[src/rtl/peripheral_spram_arbiter.sv]
// Purpose : round-robin arbiter with optional lock, sharing one single-port SPRAM between two masters.
// Latency : grant and RAM strobe in the request cycle; ack, err and read data one cycle later.
// Backpres: a master that is not granted must hold req until gnt; both masters requesting get alternate slots.
//
// Ports:
//   ram_clk / ram_rst_n        : clock shared with the RAM, async active-low reset
//   mX_req/lock/addr/wen/din   : master X request, burst lock, word address, low-active byte writes, write data
//   mX_gnt                     : combinational grant for the current cycle
//   mX_ack/err/dout            : registered completion, out-of-range flag and read data for the last grant
//   ram_addr/cen/wen/din/dout  : direct connection to the SPRAM port
module peripheral_spram_arbiter #(
  parameter int AW       = 6,
  parameter int DW       = 16,
  parameter int MEM_SIZE = 256
) (
  input  logic          ram_clk,
  input  logic          ram_rst_n,
  input  logic          m0_req,
  input  logic          m0_lock,
  input  logic [AW-1:0] m0_addr,
  input  logic [1:0]    m0_wen,
  input  logic [DW-1:0] m0_din,
  output logic          m0_gnt,
  output logic          m0_ack,
  output logic          m0_err,
  output logic [DW-1:0] m0_dout,
  input  logic          m1_req,
  input  logic          m1_lock,
  input  logic [AW-1:0] m1_addr,
  input  logic [1:0]    m1_wen,
  input  logic [DW-1:0] m1_din,
  output logic          m1_gnt,
  output logic          m1_ack,
  output logic          m1_err,
  output logic [DW-1:0] m1_dout,
  output logic [AW-1:0] ram_addr,
  output logic          ram_cen,
  output logic [1:0]    ram_wen,
  output logic [DW-1:0] ram_din,
  input  logic [DW-1:0] ram_dout
);

  localparam logic [31:0] MEM_WORDS = 32'(MEM_SIZE / 2);

  typedef enum logic [1:0] {OWN_NONE, OWN_M0, OWN_M1} owner_e;

  owner_e owner_q, owner_d;
  logic   last_q, last_d;       // 1: master 1 won the most recent grant
  logic   [1:0] ack_q, ack_d;   // one-hot: which master gets the ack this cycle
  logic   err_q, err_d;
  logic   rd_q, rd_d;           // completed access was an in-range read

  logic          gnt0, gnt1, any_gnt, in_range;
  logic [AW-1:0] sel_addr;
  logic [1:0]    sel_wen;
  logic [DW-1:0] sel_din;

  // Arbitration. Grants are suppressed while reset is held so the RAM is
  // never strobed during reset. A lock only holds ownership while the owner
  // keeps both req and lock high; otherwise that cycle arbitrates normally.
  always_comb begin
    gnt0 = 1'b0;
    gnt1 = 1'b0;
    if (ram_rst_n) begin
      if (owner_q == OWN_M0 && m0_req && m0_lock) begin
        gnt0 = 1'b1;
      end else if (owner_q == OWN_M1 && m1_req && m1_lock) begin
        gnt1 = 1'b1;
      end else if (m0_req && m1_req) begin
        gnt0 = last_q;
        gnt1 = !last_q;
      end else begin
        gnt0 = m0_req;
        gnt1 = m1_req && !m0_req;
      end
    end
  end

  always_comb begin
    any_gnt  = gnt0 | gnt1;
    sel_addr = gnt1 ? m1_addr : m0_addr;
    sel_wen  = gnt1 ? m1_wen  : m0_wen;
    sel_din  = gnt1 ? m1_din  : m0_din;
    in_range = 32'(sel_addr) < MEM_WORDS;
  end

  // An out-of-range grant still uses the slot but keeps the RAM deselected.
  always_comb begin
    ram_cen  = !(any_gnt && in_range);
    ram_wen  = any_gnt ? sel_wen  : 2'b11;
    ram_addr = any_gnt ? sel_addr : '0;
    ram_din  = any_gnt ? sel_din  : '0;
  end

  always_comb begin
    ack_d  = {gnt1, gnt0};
    err_d  = any_gnt && !in_range;
    rd_d   = any_gnt && in_range && (sel_wen == 2'b11);
    last_d = any_gnt ? gnt1 : last_q;
    if (gnt0 && m0_lock) begin
      owner_d = OWN_M0;
    end else if (gnt1 && m1_lock) begin
      owner_d = OWN_M1;
    end else begin
      owner_d = OWN_NONE;
    end
  end

  always_ff @(posedge ram_clk or negedge ram_rst_n) begin
    if (!ram_rst_n) begin
      owner_q <= OWN_NONE;
      last_q  <= 1'b1;
      ack_q   <= 2'b00;
      err_q   <= 1'b0;
      rd_q    <= 1'b0;
    end else begin
      owner_q <= owner_d;
      last_q  <= last_d;
      ack_q   <= ack_d;
      err_q   <= err_d;
      rd_q    <= rd_d;
    end
  end

  // The RAM presents read data in the cycle after the grant, so the return
  // path is a gate on ram_dout rather than another register stage.
  always_comb begin
    m0_gnt  = gnt0;
    m1_gnt  = gnt1;
    m0_ack  = ack_q[0];
    m1_ack  = ack_q[1];
    m0_err  = ack_q[0] && err_q;
    m1_err  = ack_q[1] && err_q;
    m0_dout = (ack_q[0] && rd_q) ? ram_dout : '0;
    m1_dout = (ack_q[1] && rd_q) ? ram_dout : '0;
  end

endmodule

[config.mk]
export PLATFORM = asap7
export DESIGN_NAME = peripheral_spram_arbiter
export DESIGN_NICKNAME = d
export VERILOG_FILES = /design/src/rtl/peripheral_spram_arbiter.sv
export SDC_FILE = /design/constraint.sdc
export NUM_CORES = 1
export LEC_CHECK = 0
export BUFFER_PORTS_ARGS = -buffer_cell BUFx4_ASAP7_75t_R
export CELL_PAD_IN_SITES_DETAIL_PLACEMENT = 0
export CELL_PAD_IN_SITES_GLOBAL_PLACEMENT = 2
export CORE_MARGIN = 0.5
export CORE_UTILIZATION = 17
export CORNER = TC
export CTS_BUF_LIST = BUFx4_ASAP7_75t_R
export DETAILED_ROUTE_END_ITERATION = 6
export HOLD_SLACK_MARGIN = 3.0
export MAX_ROUTING_LAYER = M5
export PLACE_DENSITY_LB_ADDON = 0.1
export RECOVER_POWER = 100
export SLEW_MARGIN = 20
export SYNTH_ARGS = -nofsm -noshare
export SYNTH_HDL_FRONTEND = slang
export SYNTH_SLANG_ARGS = --single-unit
[constraint.sdc]
# times in ps, capacitances in fF
create_clock -name ram_clk -period 479 [get_ports ram_clk]
set_input_delay 23.95 -clock ram_clk [delete_from_list [all_inputs] [get_ports ram_clk]]
set_output_delay 23.95 -clock ram_clk [all_outputs]
set_load 2 [all_outputs]
==> results of run 1 <==
## worst max path at each step
stage / slack [ps] / from / endpoint
after floorplan: 235 / owner_q[1] / ram_din[10]
final: 68 / last_q / ram_wen[1]
after global placement: 112 / last_q / ram_wen[0]
after global routing: 50 / owner_q[1] / ram_wen[0]
after CTS: 59 / last_q / ram_wen[1]
after detailed placement: 108 / last_q / ram_wen[0]
## worst register-to-register path: stages (launching register included)
cell and delay [ps]:
DFFASRHQNx1 63, INVx2 14, AND4x2 41, OAI21x1 68
INVx4 65, AND3x1 35, AO21x2 17
## flip-flops by register name (all words and copies together), names as in the netlist
| register | flops |
|---|---|
| ack_q | 2 |
| last_q | 1 |
| rd_q | 1 |
| owner_q | 2 |
## through the flow
| step | instances | power (mW) | util [%] | area [sq um] |
|---|---|---|---|---|
| after floorplan | 129 | 0.0385 | - | 13.5 |
| after global placement | 312 | 0.0662 | 36.2 | 27.4 |
| after detailed placement | 312 | 0.0660 | 36.2 | 27.4 |
| after CTS | 317 | 0.0827 | 36.8 | 27.8 |
| after global routing | 317 | 0.0851 | 36.7 | 27.8 |
| final | 317 | 0.0816 | 36.7 | 27.8 |
## layout by cell type (no fill, tap or decap)
cell / n
BUFx4: 133
INVx1: 4
AO21x1: 4
INVx4: 1
AO21x2: 19
OR3x1: 2
INVx2: 2
OAI21x1: 2
DFFASRHQNx1: 6
TIELOx1: 2
AOI211x1: 1
NAND2x1: 1
AND3x1: 24
BUFx2: 2
OA31x2: 1
AND4x2: 2
OA21x2: 5
TIEHIx1: 6
NOR2x1: 2
AND2x2: 34
## report_power, final
part	internal [mW]	switching (mW)
registers	0.0120	0.00119
logic	0.0332	0.0190
clock network	0.0111	0.00497
## final cells by class
class	count	area, sq um
clock buffer	3	0.306
fill	402	47.8
inverter	7	0.379
multi-input combinational	97	9.17
sequential	6	2.27
tap	64	1.87
tie	8	0.350
timing repair buffer	132	13.4
## cells by family (layout without fill, tap and decap cells)
family,count (synthesis),after routing,synth area share (%)
other,2,8,0.663
flip-flops,6,6,17.2
buffers and inverters,18,142,12.2
AND/OR/NAND/NOR,65,65,44.0
AO/OA/AOI/OAI,32,32,26.0
## metal layers
layer	track usage (%)	vias up	routed length [microns]
M4	3.40	58	67
M3	10.2	160	178
M5	3.80	0	48
M2	13.1	760	186
M1	-	665	-
M7	-	-	0
M6	-	0	0
## repair_timing
action	CTS	global route
hold endpoints to repair	6	0
hold buffers	2	0
resized for setup	0	0
==> run metrics, run 1 <==
outcome finished, final reports clean; critical path startpoint category flip-flop; share of cells above drive strength 1 78.7%; H-tree levels 1; async set-reset flop share out of synthesis 100%; detailed-route via count about 1600; hold_ws around 8.6 ps; total of buffers placed on input and output ports 130; cell area power density a little under 3000 nW/um^2; Post-Syn Area per Cell 0.107 sq um; overall overflow remaining after global route 0; R2R depth 6; DIE WIDTH 9.81 microns; most area-consuming cells after synthesis AND2x2 22%, DFFASRHQNx1 17%, AND3x1 16%; leakage dissipation about 32 nW; list of cells traversed by the critical path OA21x2 > OAI21x1 > INVx4 > OR3x1 > OA21x2 > BUFx4; depth of the worst hold-timing path 2; CTS tree done; post-route antenna net violation count 0; fin worst setup slack 68.1 ps; count of warnings emitted by yosys 1; worst reg2reg path endpoint rd_q; crit path kind flip-flop to output port; Top FF cell, synth DFFASRHQNx1; number of CTS-inserted buffers 3; max_cap viols 0; hpwl dp around 410 microns; clock root buffer BUFx4; Seq/Total Area, Yosys 17.2%; Post-CTS Setup Inserts 0; Worst Tran Pin Value approximately 200 ps; synthesized flop and latch total 6; most used standard cells in the synthesized netlist 33 x AND2x2, 24 x AND3x1, 19 x AO21x2, 6 x BUFx2, 6 x DFFASRHQNx1; core box area approximately 76 sq um; final worst-path cycle share between 80 and 90%; routed via count divided by cell count just over 5; Hold Crit Start m1_lock; Slowest-stage cell, CP OAI21x1; peak fanout along the critical path 28; post-route DRC violation count 0; via count of the first global-routing pass roughly 1600; antenna diode instance count 0; Final Max Tran Viols 0; Crit. path cell count 6; critical path capture point type output port; clock latency of the later-clocked register in the worst-skew pair 45 ps; worst setup skew after layout about 0.86 ps; average wire per standard cell between 1.5 and 2 microns; clock-pin slew of the registers on the worst-case setup and hold paths 11 ps; Yosys cell types 23; Syn Std Cell Area between 10 and 15 sq um; initial core utilization 17.5%; total clock sinks 6; setup slack at placement around 110 ps; leading cell type by number of instances after synthesis AND2x2; Bufs on Longest Clock Path 2; number of instances in the synthesized netlist around 120; stage delay of the slowest cell on the critical path between 80 and 90 ps; cell with the most instances on the worst path OA21x2; IO Count ~130; Die H 9.81 microns; setup repair after global routing missed its margin no; initial detailed-routing violation count 17; worst hold-check path type input port to flip-flop; f_max approximately 2400 MHz; drt total wl between 400 and 500 microns; slack of the worst reg-to-reg path 160 ps; critical register-to-register path startpoint owner_q[1]; Worst Path Buf+Inv 2; worst max-slew margin expressed relative to the limit a little under two fifths; Die Footprint slightly below 100 sq um; global-route wire length before repair between 700 and 800 microns; combined global-route utilization of all metal layers approximately 7.9%; arrival time of the worst setup path 387 ps; final setup vio count 0; crit path time final roughly 410 ps; cell family contributing the most delay on the critical path compound AO/OA/AOI/OAI gates; pin count of the biggest net entering global routing 29; total negative setup slack 0 ps; cell taking the most area after synthesis AND2x2; total count of hold-check failures in the final report 0; area added between synthesis and finish 110%; end of the worst hold path owner_q[1]; Placer Congestion 0.556; share of the synthesized area in the top cell type a little over a fifth; maximum vdd ir drop 0.801 mV; standard-cell rows 32; 1st-pass router iterations 2; critical path required time 455 ps; fin nets 325
Note: power is estimated with default switching activity, not from simulation.
==> run 2, diff against run 1 <==
MAX_ROUTING_LAYER = unset   (was M5)
==> run 2 against run 1 <==
Effect of this change: sequential share of layout area is the same; maximum frequency grew 0.40%; combinational power is essentially flat; critical endpoint unchanged; largest cell class unchanged.
==> run metrics, run 2 (synthesized netlist as in run 1, its figures left out) <==
via count of the first global-routing pass 1643; placed insts around 310; most frequent standard cell in the layout excluding fill and tap cells BUFx4; clock-pin slew of the registers on the worst-case setup and hold paths 11 ps; outcome finished, final reports clean; detailed-route via count about 1600; Final Non-Filler Cells roughly 320; Die H 9.81 microns; IO Count 133; critical path startpoint category flip-flop; f_max ~2400 MHz; DIE WIDTH a little under 10 microns; antenna diode instance count 0; share of cells above drive strength 1 between 70% and 80%; clock latency of the later-clocked register in the worst-skew pair 45 ps; worst max-slew margin expressed relative to the limit a little under two fifths; total of buffers placed on input and output ports 130; Hold Crit Start m1_lock; H-tree levels 1; average wire per standard cell between 1.5 and 2 microns; most used cells in the layout excluding fill and tap cells 133 x BUFx4, 34 x AND2x2, 24 x AND3x1; standard-cell rows 32; M2 Track Usage GR roughly 14%; depth of the worst hold-timing path 2; drt total wl slightly below 500 microns; hpwl dp 408 microns; crit path kind flip-flop to output port; maximum vdd ir drop ~1.0 mV; R2R depth 6; most heavily used metal layer in global routing M2; Final Max Tran Viols 0; setup slack at placement between 100 and 150 ps; overall overflow remaining after global route 0; GR Layer Usage M3 11.3%; Post-CTS Setup Inserts 0; 1st-pass router iterations 2; global-route wire length before repair slightly below 800 microns; number of CTS-inserted buffers 3; critical register-to-register path startpoint owner_q[1]; initial detailed-routing violation count 12; crit path time final between 400 and 500 ps; total negative setup slack 0 ps; post-route DRC violation count 0; Largest regs ack_q x2, owner_q x2; pin count of the biggest net entering global routing 29; slack of the worst reg-to-reg path ~160 ps; arrival time of the worst setup path 385 ps; hold buffer count at CTS 2; leakage dissipation approximately 32 nW; max_cap viols 0; post_cts resized 0; routed via count divided by cell count between 4 and 5; worst setup skew after layout roughly 0.85 ps; fin worst setup slack ~70 ps; final-layout fill cell count between 400 and 500; total power a little over 0.08 mW; clock root buffer BUFx4; total count of hold-check failures in the final report 0; combined global-route utilization of all metal layers under 10%; setup repair after global routing missed its margin no; post-route antenna net violation count 0; final worst-path cycle share approximately 85%; final setup vio count 0; worst hold-check path type input port to flip-flop; initial core utilization 17.5%; M4 capacity usage during global routing ~4.2%; Placer Congestion between 0.5 and 0.6; area added between synthesis and finish 110%; total clock sinks 6; Die Footprint 96.2 sq um; core box area approximately 76 sq um; cell area power density between 2000 and 3000 nW/um^2; peak fanout along the critical path 28; end of the worst hold path owner_q[1]; worst reg2reg path endpoint rd_q; Bufs on Longest Clock Path 2; critical path capture point type output port; Worst Tran Pin Value between 200 and 250 ps; worst setup path startpoint owner_q[1]; critical path required time 455 ps; fin nets between 300 and 400; CTS tree done
## run 2: how the worst max path moves through the flow
| stage | to | slack, ps | depth (start not counted) |
|---|---|---|---|
| floorplan | ram_din[10] | 235 | 6 |
| global placement | ram_wen[0] | 112 | 6 |
| detailed placement | ram_wen[0] | 108 | 6 |
| CTS | ram_wen[0] | 59 | 7 |
| global route | ram_wen[0] | 49 | 7 |
| finish | ram_wen[1] | 70 | 7 |
## run 2: per-stage QoR
step           utilization [%]  cell area (sq um)  hold slack [ps]
2_1_floorplan                -               13.5            -2.72
5_1_grt                   36.7               27.8             8.08
6_report                  36.7               27.8             9.26
3_3_place_gp              36.2               27.4             26.0
3_5_place_dp              36.2               27.4             26.1
4_1_cts                   36.8               27.8             8.27
## run 2: layout make-up
class,instances,area (sq um),share of cell area [%]
inverters,7,0.379,1.37
flip-flops and latches,6,2.27,8.19
clock buffers,3,0.306,1.10
well taps,64,1.87,6.72
repair buffers,132,13.4,48.3
tie cells,8,0.350,1.26
multi-input cells,97,9.17,33.0
## run 2: report_power, final
group | leakage (nW) | switching (mW) | internal [mW]
Combinational | 30.8 | 0.0191 | 0.0332
Clock | 0.358 | 0.00491 | 0.0111
Sequential | 0.944 | 0.00117 | 0.0120
Total | 32.1 | 0.0252 | 0.0563
## run 2: critical path, cell delays in order, from the launching register on
cell         delay [ps]
DFFASRHQNx1          62
INVx2                12
AND4x2               23
OAI21x1              90
INVx4                60
OR3x1                43
OA21x2               18
BUFx4                28
## run 2: routing by layer
metal	routed length (microns)	vias up
M6	0	0
M2	188	707
M4	74	45
M5	25	0
M1	-	665
M7	0	-
M3	198	162
==> run 3, diff against run 2 <==
CELL_PAD_IN_SITES_DETAIL_PLACEMENT = 1   (was 0)
==> run 3 against run 2 <==
Effect of this change: maximum frequency shrank 0.78%; clock power about the same; register-to-register slack lost 2 ps; worst setup slack worse by 3.2 ps.
==> run metrics, run 3 (synthesized netlist as in run 1, its figures left out) <==
worst hold-check path type input port to flip-flop; fin nets around 330; area after detailed placement approximately 27 sq um; area added between synthesis and finish 110%; H-tree levels 1; hpwl dp between 400 and 500 microns; max_cap viols 0; combined global-route utilization of all metal layers under 10%; clock-pin slew of the registers on the worst-case setup and hold paths 11 ps; total count of hold-check failures in the final report 0; worst setup path startpoint owner_q[1]; critical path startpoint category flip-flop; 1st-pass router iterations 2; critical register-to-register path startpoint owner_q[1]; crit path time final between 400 and 500 ps; standard-cell rows 32; average wire per standard cell 1.60 microns; crit path kind flip-flop to output port; antenna diode instance count 0; CTS tree done; final-layout fill cell count about 520; detailed-route via count about 1600; total negative setup slack 0 ps; Final Max Tran Viols 0; outcome finished, final reports clean; slack of the worst reg-to-reg path around 160 ps; end of the worst hold path owner_q[1]; Worst Tran Pin Value around 200 ps; critical path required time roughly 460 ps; post-route DRC violation count 0; worst setup skew after layout 1.07 ps; routed via count divided by cell count roughly 5.1; hold_ws 9.31 ps; clock latency of the later-clocked register in the worst-skew pair between 40 and 50 ps; drt total wl a little over 500 microns; initial core utilization around 17%; setup slack at placement between 100 and 150 ps; overall overflow remaining after global route 0; final core occ between 30% and 40%; final worst-path cycle share between 80% and 90%; final setup vio count 0; core box area 75.6 sq um; global-route wire length before repair ~840 microns; Placer Congestion about 0.52; post_cts resized 0; Hold Crit Start m1_lock; DIE WIDTH about 9.8 microns; number of CTS-inserted buffers 3; Die H 9.81 microns; setup repair after global routing missed its margin no; cell area power density between 2000 and 3000 nW/um^2; IO Count 133; share of cells above drive strength 1 between 70 and 80%; via count of the first global-routing pass roughly 1700; initial detailed-routing violation count 20; total clock sinks 6; Largest regs ack_q x2, owner_q x2; total of buffers placed on input and output ports 130; leakage dissipation between 30 and 40 nW; peak fanout along the critical path 28; most used cells in the layout excluding fill and tap cells 133 x BUFx4, 34 x AND2x2, 24 x AND3x1; arrival time of the worst setup path between 300 and 400 ps; R2R depth 6; most frequent standard cell in the layout excluding fill and tap cells BUFx4; pin count of the biggest net entering global routing 29; maximum vdd ir drop ~0.96 mV; Layout Cell Area excl Fill 27.8 sq um; f_max roughly 2400 MHz; Bufs on Longest Clock Path 2; fin worst setup slack 66.5 ps; Die Footprint 96.2 sq um; critical path capture point type output port; clock root buffer BUFx4; worst max-slew margin expressed relative to the limit a little under two fifths; depth of the worst hold-timing path 2; worst reg2reg path endpoint rd_q; post-route antenna net violation count 0
-- run 3: cell counts in the layout (fill, tap and decap cells not counted) --
Identical to the previous run, type by type.
-- run 3: through the flow --
| step | instances | power [mW] |
|---|---|---|
| floorplan | 129 | 0.0385 |
| global placement | 312 | 0.0662 |
| detailed placement | 312 | 0.0662 |
| CTS | 317 | 0.0825 |
| global route | 317 | 0.0850 |
| finish | 317 | 0.0815 |
-- run 3: repair_timing --
action,CTS,global route
setup buffers,0,0
hold buffers,2,0
endpoints found under the hold margin,6,0
-- run 3: layout make-up --
cell class                 instances  area [sq um]  share of cell area, %
tap                               64          1.87                   6.72
inverter                           7         0.379                   1.37
clock buffer                       3         0.306                   1.10
tie                                8         0.350                   1.26
timing repair buffer             132          13.4                   48.3
multi-input combinational         97          9.17                   33.0
sequential                         6          2.27                   8.19
-- run 3: worst max path at each step --
| stage | to | slack (ps) | depth (start not counted) |
|---|---|---|---|
| after floorplan | ram_din[10] | 235 | 6 |
| after global placement | ram_wen[0] | 112 | 6 |
| after detailed placement | ram_wen[0] | 107 | 6 |
| after CTS | ram_wen[0] | 58 | 7 |
| after global routing | ram_wen[0] | 47 | 6 |
| final | ram_wen[0] | 66 | 7 |
-- run 3: metal layers --
| metal | vias up | wire length, microns | GRT usage, % |
|---|---|---|---|
| M1 | 665 | - | - |
| M2 | 769 | 200 | 14.7 |
| M3 | 152 | 208 | 11.9 |
| M4 | 43 | 68 | 3.86 |
| M5 | 0 | 28 | 1.83 |
| M6 | 0 | 0 | 0 |
| M7 | - | 0 | 0 |
-- run 3: where the power goes --
part / leakage [nW] / total [mW] / switching, mW / internal, mW
registers: 0.944 / 0.0132 / 0.00119 / 0.0120
logic: 30.8 / 0.0524 / 0.0192 / 0.0332
clock network: 0.358 / 0.0159 / 0.00477 / 0.0111
-- run 3: critical path, cell delays in order (launching register included) --
cell and delay, ps:
DFFASRHQNx1 62, INVx2 12, AND4x2 23, OAI21x1 92, INVx4 60, OR3x1 42
OA21x2 18, BUFx4 28
